[src/rtl/cpu_pkg.sv]
// Shared encodings for the multicycle CPU: FSM state codes, opcodes,
// ALU/PC-source selects and per-state sequencing tables.
package cpu_pkg;

  localparam logic [3:0] S_FETCH     = 4'd0;
  localparam logic [3:0] S_DECODE    = 4'd1;
  localparam logic [3:0] S_MEMADDR   = 4'd2;
  localparam logic [3:0] S_MEMREAD   = 4'd3;
  localparam logic [3:0] S_LW_WB     = 4'd4;
  localparam logic [3:0] S_MEMWRITE  = 4'd5;
  localparam logic [3:0] S_R_EXEC    = 4'd6;
  localparam logic [3:0] S_R_DONE    = 4'd7;
  localparam logic [3:0] S_BEQ       = 4'd8;
  localparam logic [3:0] S_JUMP      = 4'd9;
  localparam logic [3:0] S_ADDI_EXEC = 4'd10;
  localparam logic [3:0] S_ADDI_DONE = 4'd11;
  localparam logic [3:0] S_BNE       = 4'd12;

  localparam logic [5:0] OP_LW    = 6'h23;
  localparam logic [5:0] OP_SW    = 6'h2B;
  localparam logic [5:0] OP_RTYPE = 6'h00;
  localparam logic [5:0] OP_BEQ   = 6'h04;
  localparam logic [5:0] OP_J     = 6'h02;
  localparam logic [5:0] OP_ADDI  = 6'h08;
  localparam logic [5:0] OP_BNE   = 6'h05;

  localparam logic [1:0] ALUOP_ADD   = 2'b00;
  localparam logic [1:0] ALUOP_SUB   = 2'b01;
  localparam logic [1:0] ALUOP_FUNCT = 2'b10;

  localparam logic [1:0] PCSRC_ALU    = 2'b00;
  localparam logic [1:0] PCSRC_ALUOUT = 2'b01;
  localparam logic [1:0] PCSRC_JUMP   = 2'b10;

  // Bit n set: state n advances sequentially (fetch, memread, R exec, addi exec).
  localparam logic [15:0] ADDRCTL_TABLE = 16'h0449;
  // Bit n set: state n is the last cycle of an instruction.
  localparam logic [15:0] TERMINAL_MASK = 16'h1BB0;

  function automatic logic addrctl_of(input logic [3:0] s);
    return ADDRCTL_TABLE[s];
  endfunction

endpackage

[src/rtl/event_counter.sv]
// Free-running wrap-around event counter with synchronous clear.
module event_counter #(
  parameter int CNT_W = 32
) (
  input  logic             clk,
  input  logic             rst,
  input  logic             inc,
  output logic [CNT_W-1:0] count
);

  always_ff @(posedge clk) begin
    if (rst)
      count <= '0;
    else if (inc)
      count <= count + 1'b1;
  end

endmodule

[src/rtl/control_decode.sv]
// Combinational control-word decode of the FSM state, plus sticky
// illegal-state flag and cycle/instruction performance counters.
module control_decode
  import cpu_pkg::*;
#(
  parameter int CNT_W      = 32,
  parameter int LAST_STATE = 12
) (
  input  logic             clk,
  input  logic             rst,
  input  logic [3:0]       NS,
  input  logic             Zero,
  output logic             addrctl,
  output logic             PCWrite,
  output logic             IorD,
  output logic             MemRead,
  output logic             MemWrite,
  output logic             IRWrite,
  output logic             RegWrite,
  output logic             MemtoReg,
  output logic             RegDst,
  output logic             ALUSrcA,
  output logic [1:0]       ALUSrcB,
  output logic [1:0]       ALUOp,
  output logic [1:0]       PCSource,
  output logic             illegal,
  output logic [CNT_W-1:0] cycle_count,
  output logic [CNT_W-1:0] instr_count
);

  localparam logic [3:0] LAST = 4'(LAST_STATE);

  logic illegal_state;
  logic retire;

  assign illegal_state = (NS > LAST);
  assign retire        = TERMINAL_MASK[NS] & ~illegal_state;

  always_comb begin
    addrctl  = 1'b0;
    PCWrite  = 1'b0;
    IorD     = 1'b0;
    MemRead  = 1'b0;
    MemWrite = 1'b0;
    IRWrite  = 1'b0;
    RegWrite = 1'b0;
    MemtoReg = 1'b0;
    RegDst   = 1'b0;
    ALUSrcA  = 1'b0;
    ALUSrcB  = 2'b00;
    ALUOp    = ALUOP_ADD;
    PCSource = PCSRC_ALU;
    if (!illegal_state) begin
      addrctl = addrctl_of(NS);
      case (NS)
        S_FETCH: begin
          MemRead = 1'b1;
          IRWrite = 1'b1;
          PCWrite = 1'b1;
          ALUSrcB = 2'b01;
        end
        S_DECODE:  ALUSrcB = 2'b11;
        S_MEMADDR: begin
          ALUSrcA = 1'b1;
          ALUSrcB = 2'b10;
        end
        S_MEMREAD: begin
          MemRead = 1'b1;
          IorD    = 1'b1;
        end
        S_LW_WB: begin
          RegWrite = 1'b1;
          MemtoReg = 1'b1;
        end
        S_MEMWRITE: begin
          MemWrite = 1'b1;
          IorD     = 1'b1;
        end
        S_R_EXEC: begin
          ALUSrcA = 1'b1;
          ALUOp   = ALUOP_FUNCT;
        end
        S_R_DONE: begin
          RegWrite = 1'b1;
          RegDst   = 1'b1;
        end
        S_BEQ, S_BNE: begin
          ALUSrcA  = 1'b1;
          ALUOp    = ALUOP_SUB;
          PCSource = PCSRC_ALUOUT;
          // Branch sense is folded in here so PCWrite is the final PC enable.
          PCWrite  = (NS == S_BEQ) ? Zero : ~Zero;
        end
        S_JUMP: begin
          PCWrite  = 1'b1;
          PCSource = PCSRC_JUMP;
        end
        S_ADDI_EXEC: begin
          ALUSrcA = 1'b1;
          ALUSrcB = 2'b10;
        end
        S_ADDI_DONE: RegWrite = 1'b1;
        default: ;
      endcase
    end
  end

  always_ff @(posedge clk) begin
    if (rst)
      illegal <= 1'b0;
    else if (illegal_state)
      illegal <= 1'b1;
  end

  event_counter #(.CNT_W(CNT_W)) u_cycle_cnt (
    .clk   (clk),
    .rst   (rst),
    .inc   (1'b1),
    .count (cycle_count)
  );

  event_counter #(.CNT_W(CNT_W)) u_instr_cnt (
    .clk   (clk),
    .rst   (rst),
    .inc   (retire),
    .count (instr_count)
  );

endmodule

[config.mk]
export PLATFORM = ihp-sg13g2
export DESIGN_NAME = control_decode
export DESIGN_NICKNAME = d
export VERILOG_FILES = /design/src/rtl/cpu_pkg.sv /design/src/rtl/event_counter.sv /design/src/rtl/control_decode.sv
export SDC_FILE = /design/constraint.sdc
export NUM_CORES = 1
export LEC_CHECK = 0
export BUFFER_PORTS_ARGS = -buffer_cell sg13g2_buf_4
export CAP_MARGIN = 15
export CORE_MARGIN = 25
export CORE_UTILIZATION = 55
export CTS_CLUSTER_SIZE = 5
export DETAILED_ROUTE_END_ITERATION = 10
export PLACE_DENSITY = 0.82
export SETUP_SLACK_MARGIN = 0.05
export SKIP_CTS_REPAIR_TIMING = 1
export SYNTH_ARGS = -nofsm -noshare
export SYNTH_HDL_FRONTEND = slang
export SYNTH_SLANG_ARGS = --single-unit
[constraint.sdc]
create_clock -name clk -period 1.5 [get_ports clk]
set_input_delay 0.3 -clock clk [delete_from_list [all_inputs] [get_ports clk]]
set_output_delay 0.3 -clock clk [all_outputs]
set_load 0.01 [all_outputs]
Word level (Yosys, flattened, before mapping). Memory sizes are Yosys's and may differ from the RTL's. Index checks and enable logic that the tools add are counted. Widths: inputs -> output; s select.

Bits in registers: 65. Bits in read-only memories: 32. Bits of input ports: 7. Output and inout bits: 81. Logic and storage cells: 60. Memories: 2.

Memories: (no name shown) (depth 16, bits a word 1, read ports 1, clocked after memory_dff 0, wr ports 0, line cpu_pkg.sv:41) `return ADDRCTL_TABLE[s];`; (no name shown) (depth 16, bits a word 1, read ports 1, clocked after memory_dff 0, wr ports 0, line control_decode.sv:37) `assign retire = TERMINAL_MASK[NS] & ~illegal_state;`.

Add/sub/neg operators: 2. Magnitude comparators: 2. Equality and inequality tests: 12. Mux-type cells: 28. Bitwise logic cells: 3. Reductions and logical operators: 8.

Operators with widths (count): $add 32x1->32 const B (2); $mux 1 (21); $eq 4x4->1 const B (5); $eq 4x3->1 const B (4); $reduce_or 2->1 (5); $eq 4x2->1 const B (2); $pmux 2 s2 (2); $mux 2 (3); $pmux 2 s3 (1); $lt 4x5->1 const B (1); $reduce_or 5->1 (1); $eq 4x1->1 const B (1); $gt 4x4->1 const B (1); $logic_not 4->1 (1); $reduce_or 3->1 (1); $not 1->1 (2); $pmux 1 s2 (1); $and 1x1->1 (1).

Depth between registers and ports, before layout. Gate-level depths: netlist of the first run.

Depth after elaboration: 4. Depth in mapped cells: 7. Gate-level depth less buffers: 5.

Hierarchy. Synthesis of the first run repeated with hierarchy kept, for this count alone.

Cell total of the unflattened synthesis: 417. Area total of the unflattened synthesis: 6823.9 um2.

By module, submodules not included: event_counter (instances 2, cells an instance 184, area an instance 3129.8 um2, sequential area each 1567.6 um2); control_decode (instances 1, cells an instance 49, area an instance 564.2 um2, sequential area each 49.0 um2).

Least setup slack after synthesis of the first run. No wires, ideal clock.

Path kind: input -> register. Start point: input NS[0]. End point: register u_instr_cnt.count[16]. Setup time: 0.122 ns. Data arrival time: 1.268 ns. Data required time: 1.378 ns. Path slack: 0.110 ns. Stages: 7. Buffers on the path: 2. Cells stage by stage: buf_4 -> nor2b_1 -> nor4_2 -> nand3_1 -> buf_2 -> nor3_1 -> mux2_1.

Word-level cells in the longest chain between the ends: 3. Elaborated cells on any way between the ends: 5. Classes of those cells: order compare (1); mux (1); bitwise (2); memory (1).

RTL lines: from (decl) (line control_decode.sv:11) `input logic [3:0] NS,`; $mem_v2 16x1 / $gt 4x4->1 (equally long branches); $mux 1 (not written as such) / $not 1->1 (equally long branches) (line control_decode.sv:37); $and 1x1->1 * (line control_decode.sv:37); to (signal assigned) (line event_counter.sv:15) `count <= count + 1'b1;`; to (decl) (line event_counter.sv:8) `output logic [CNT_W-1:0] count`.

Mark *: on every way between the ends. The rest lies on a longest branch, timed or not. The select of a mux whose other input is x is not followed. A chain may end at the register's enable or synchronous reset.

Worst setup path after layout of the first run.
Start point: input NS[2]. End point: output PCWrite.

Word-level cells in the longest chain between the ends: 4. Elaborated cells on any way between the ends: 10. Classes of those cells: order compare (1); eq/ne (3); mux (3); reduce/logical (3).

RTL lines: $eq 4x4->1 (tied with other cells) (line control_decode.sv:55, control_decode.sv:92); $mux 1 (tied with other cells) (line control_decode.sv:92) `PCWrite = (NS == S_BEQ) ? Zero : ~Zero;`; $pmux 1 s2 (line control_decode.sv:55) `case (NS)`; $mux 1 * (line control_decode.sv:53) `if (!illegal_state) begin`; to (decl) (line control_decode.sv:14) `output logic PCWrite,`.

Mark *: on every way between the ends. The rest lies on a longest branch, timed or not.

==> qor.yml, run 1 <==
status: "finished, violations left"
violations: "fanout limit"
drc: 0
nNetsFinal: 571
finalCritPeriodShare: 0.916
r2r-start: "u_instr_cnt.count[8]"
crit_chain: "buf_4 > buf_2 > inv_1 > nor2_2 > nor2b_1 > o21ai_1 > a21oi_1 > buf_4"
dp_slack_ns: 0.0471
start_util: 0.580
power_frac_clock: 0.346
clk_path_buf_depth: 2
synth_area_leaders: "dfrbpq_1, xor2_1, nor2_1, nand3_1, nand4_1"
tightest_slew_ns: 0.286
synth_top_area_frac: 0.505
drv_cap: 0
portBuffers: 87
path_max_fanout: 8
fin_setup_tns_ns: 0
syn_inst: 377
min_period_ns: 1.37
die_area_mm2: 0.0247
cts_num_sinks: 65
finalWirelength_um: 13500
r2r_end: "u_instr_cnt.count[27]"
crit_path_start: "NS[2]"
antenna_cells: 0
max-vdd-ir-drop_uv: 4300
grt-ovfl-total: 0
power.switching_mw: 0.625
synth_area_mm2: 0.00631
post-synth-top-area-cell: "dfrbpq_1"
cp-end-kind: "primary output"
crit_path_frequent_cell: "buf_4"
area_growth_pct: 36.9
ys_ff_latch: 65
ys_seq_area_frac: 0.505
slowest_stage: "nor2b_1"
grt.total_usage: 0.0764
htreeDepth: 4
max_freq_ghz: 0.728
netSwitchingFraction: 0.161
ff2ff_setup_slack_ns: 0.13
clk_pin_slew_ns: 0.03
finClkSkew_ns: 0.00382
metal4_length_um: 324
io_pins: 88
drive_above_1_share: 0.203
syn_avg_cell_area_um2: 16.7
p_per_area_mw_per_mm2: 450
clock-root-buffer: "buf_4"
final-setup-viol-count: 0
dr.pass1.iters: 4
wl_per_cell_um: 23.4
cts_buffers: 17
drv_fanout: 1
die_width_um: 157
arrival_ns: 1.07
setup_ws_ns: 0.127
die_height_um: 157
initialDrtViolationCount: 241
start_kind: "primary input"
wl_metal3_um: 5710
grt_pass1_vias: 3268
min_delay_path_depth: 2
cts_tree: "built"
power_frac_comb: 0.043
place_congestion: 0.581
hold_violations: 0
r2r_cells: 6
core_area_mm2: 0.0109
p_int_mw: 3.26
tapCellCount: 0
postRouteAntennaNets: 0
yosysUniqueCellTypes: 31
rows: 27
grt_pass1_wl_um: 21000
vias: 3157
critPathMaxStageDelay_ns: 0.13
drt-metal2-wl_um: 7460
relSlewSlack: 0.886
power_leakage_nw: 194
dp_hpwl_um: 10600
slew_viol_final: 0
grt_start_max_net_pins: 17
final_util: 0.794
crit_end: "PCWrite"
crit_type: "primary input to primary output"
synth_top_flop_cell: "dfrbpq_1"
grt_antenna_before_repair: 0
clk_latency_ns: 0.33
min-delay-path-class: "primary input to register"
yosysWarningCount: 1
required_ns: 1.20
vias_per_cell: 5.47
pwr-share-seq: 0.611
rsz0062_at_grt: "true"
## cell type report
class	instances	area [µm²]
clock buffer	17	392
inverter	13	70.8
timing repair buffer	123	1530
fill	483	2240
sequential	65	3180
multi-input combinational	279	2900
tie	65	472
clock inverter	15	81.6
## critical path: cells and delay by family
family          cells  cell delay, ns
buf+inv             4            0.38
simple gates        2            0.22
compound gates      2            0.17
## how the worst min path moves through the flow
stage,startpoint,endpoint
after detailed placement,illegal,illegal
after floorplan,illegal,illegal
after global placement,illegal,illegal
final,rst,u_instr_cnt.count[12]
after CTS,rst,u_instr_cnt.count[4]
after global routing,rst,u_instr_cnt.count[4]
## synth_stat cells, types with 11 or more instances
library cell,n
xor2_1,33
nand3_1,26
xnor2_1,15
or3_1,11
inv_1,13
o21ai_1,19
nor3_1,11
nand2_1,22
nor2_1,57
nand4_1,21
dfrbpq_1,65
and2_1,11
a21oi_1,17
buf_1,13
## power groups by stage
stage	clock network, mW	logic [mW]	registers, mW
floorplan	0	0.0870	2.40
global placement	0	0.159	2.40
detailed placement	0	0.162	2.40
CTS	1.37	0.162	2.38
global route	1.45	0.185	2.38
finish	1.35	0.166	2.38
## cell families after synthesis
family          count (synthesis)  synth area share
mux                             2           0.00576
other cells                     1           0.00115
flops                          65             0.505
compound gates                 39            0.0578
buf+inv                        32            0.0397
xor+xnor                       48             0.111
simple gates                  190             0.280
## through the flow
| step | hold WS (ns) | std cells | area, µm² | power [mW] |
|---|---|---|---|---|
| finish | 0.119 | 577 | 8630 | 3.89 |
| detailed placement | 0.287 | 544 | 8110 | 2.56 |
| global route | 0.100 | 577 | 8630 | 4.01 |
| CTS | 0.113 | 576 | 8580 | 3.91 |
| floorplan | 0.295 | 441 | 6770 | 2.49 |
| global placement | 0.285 | 544 | 8110 | 2.56 |
## layout by cell type, fill, tap and decap left out, drive strengths merged, types with 7 or more instances in the layout
cell type	netlist	routed
nor2	58	58
and2	11	11
buf	19	140
nand4	21	21
xnor2	15	15
a21oi	17	17
tiehi	1	65
nor3	13	13
xor2	33	33
o21ai	19	19
nand2	22	22
nand3	26	26
nor4	7	7
inv	13	28
dfrbpq	65	65
or3	11	11
## state kept, by name (all words and copies together), names as in the netlist
signal             flops
illegal                1
u_cycle_cnt.count     32
u_instr_cnt.count     32
## per-layer routing
metal,part of all wire,GRT usage,vias up
Metal3,0.42,0.113,63
Metal5,0,0,-
Metal4,0.024,0,0
Metal2,0.55,0.203,1426
Metal1,-,-,1668
No activity file was read; power rests on OpenSTA's default activity.
==> run 2, diff against run 1 <==
Settings changed: PLACE_DENSITY 0.82 to unset, PLACE_DENSITY_LB_ADDON set to 0.05.
==> run 2 against run 1 <==
- the flow still finishes with violations (fanout limit)
- clock skew increased by 0.00079 ns
- cell area increased by 0.65%
- power decreased by 0.13%
- register-to-register slack got worse by 0.03 ns
==> qor.yml, run 2 (synthesis results as in run 1) <==
status: "finished, violations left"
violations: "fanout limit"
required_ns: 1.70  # +0.50 ns
cts_num_sinks: 65  # unchanged
finalCritPeriodShare: 0.934  # +0.0180
hold_violations: 0  # unchanged
rsz0062_at_grt: "true"
dp_slack_ns: -0.0359  # -0.0830 ns
clk_path_buf_depth: 2  # unchanged
portBuffers: 87  # unchanged
nNetsFinal: 578  # +1.2%
place_congestion: 0.549  # -5.5%
arrival_ns: 1.60  # +0.53 ns
cts_buffers: 17  # unchanged
antenna_cells: 0  # unchanged
min_period_ns: 1.40  # +0.0270 ns
final_util: 0.799  # +0.00517
power.switching_mw: 0.621  # -0.62%
core_area_mm2: 0.0109  # unchanged
setup_ws_ns: 0.0996  # -0.0270 ns
max_freq_ghz: 0.714  # -1.9%
power_frac_clock: 0.346  # about the same
final-setup-viol-count: 0  # unchanged
die_area_mm2: 0.0247  # unchanged
start_kind: "register"
die_height_um: 157  # unchanged
vias: 3212  # +1.7%
postRouteAntennaNets: 0  # unchanged
clk_pin_slew_ns: 0.03  # about the same
grt.total_usage: 0.0784  # +0.00197
die_width_um: 157  # unchanged
area_growth_pct: 37.8
largestRegisters: "u_cycle_cnt.count: 32 flops, u_instr_cnt.count: 32 flops, illegal: 1 flops"
drv_fanout: 1  # unchanged
drc: 0  # unchanged
tapCellCount: 0  # unchanged
final_common_cell: "buf_4"
htreeDepth: 4  # unchanged
min-delay-path-class: "primary input to register"
final_cell_mix: "buf_4, dfrbpq_1, tiehi"
wl_per_cell_um: 23.4  # -0.17%
grt_pass1_vias: 3253  # -0.46%
pwr-share-seq: 0.611  # about the same
dp_hpwl_um: 10700  # +0.88%
dr.pass1.iters: 4  # unchanged
finalWirelength_um: 13600  # +1.0%
slew_viol_final: 0  # unchanged
initialDrtViolationCount: 233  # -3.3%
dpl_cell_area_mm2: 0.00815  # +0.51%
path_max_fanout: 4  # -4
fin_area_mm2: 0.00869  # +0.65%
clock-root-buffer: "buf_4"
rows: 27  # unchanged
vias_per_cell: 5.50  # +0.52%
power_frac_comb: 0.043  # about the same
drive_above_1_share: 0.200  # -0.00243
cts_tree: "built"
tightest_slew_ns: 0.334  # +0.0475 ns
grt-ovfl-total: 0  # unchanged
grt_pass1_wl_um: 21500  # +2.0%
start_util: 0.580  # unchanged
io_pins: 88  # unchanged
grt_antenna_before_repair: 0  # unchanged
crit_type: "register to register"
p_int_mw: 3.26  # about the same
relSlewSlack: 0.867  # -0.0190
cp-end-kind: "register"
finClkSkew_ns: 0.00461  # +0.000794 ns
netSwitchingFraction: 0.160  # -0.000799
clk_latency_ns: 0.33  # about the same
p_per_area_mw_per_mm2: 447  # -0.77%
grt_start_max_net_pins: 17  # unchanged
fin_setup_tns_ns: 0  # unchanged
drv_cap: 0  # unchanged
max-vdd-ir-drop_uv: 3810  # -11%
power_leakage_nw: 189  # -2.6%
-- run 2: area by class of cell --
cell class,instances,area [µm²]
Sequential cell,65,3180
Multi-Input combinational cell,279,2900
Fill cell,481,2190
Timing Repair Buffer,130,1590
Tie cell,65,472
Clock buffer,17,392
Clock inverter,15,81.6
Inverter,13,70.8
-- run 2: per-layer routing --
metal   vias to the layer above  part of all wire  wire length, µm  global-route usage
Metal3                       62              0.38             5140               0.104
Metal4                        0             0.037              507             0.00692
Metal5                        -                 0                0                   0
Metal1                     1690                 -                -                   -
Metal2                     1460              0.59             7980               0.216
-- run 2: final timing paths --
check / from / endpoint / slack, ns / cells past startpoint
worst max-delay path: u_cycle_cnt.count[13] / u_cycle_cnt.count[31] / 0.1 / 5
worst min-delay path: rst / u_instr_cnt.count[17] / 0.12 / 2
worst max register to register: u_cycle_cnt.count[13] / u_cycle_cnt.count[31] / 0.1 / 5
worst min register to register: illegal / illegal / 0.30 / 2
-- run 2: power groups by stage --
stage / combinational, mW / sequential [mW] / clock (mW)
after floorplan: 0.0870 / 2.40 / 0
after global placement: 0.158 / 2.40 / 0
after detailed placement: 0.162 / 2.40 / 0
after CTS: 0.163 / 2.37 / 1.36
after global routing: 0.185 / 2.37 / 1.44
final: 0.166 / 2.37 / 1.34
-- run 2: stage by stage --
stage	total power [mW]	hold slack [ns]	cells
after floorplan	2.49	0.295	441
after global placement	2.56	0.286	549
after detailed placement	2.56	0.295	549
after CTS	3.90	0.107	581
after global routing	4.00	0.0908	584
final	3.88	0.117	584
-- run 2: worst max-delay path, cell delays in order, from the launching register on --
cell and delay [ns]:
dfrbpq_1 0.23, nand4_1 0.33, or3_1 0.28, nor4_2 0.21, nand3_1 0.13, a21oi_1 0.10
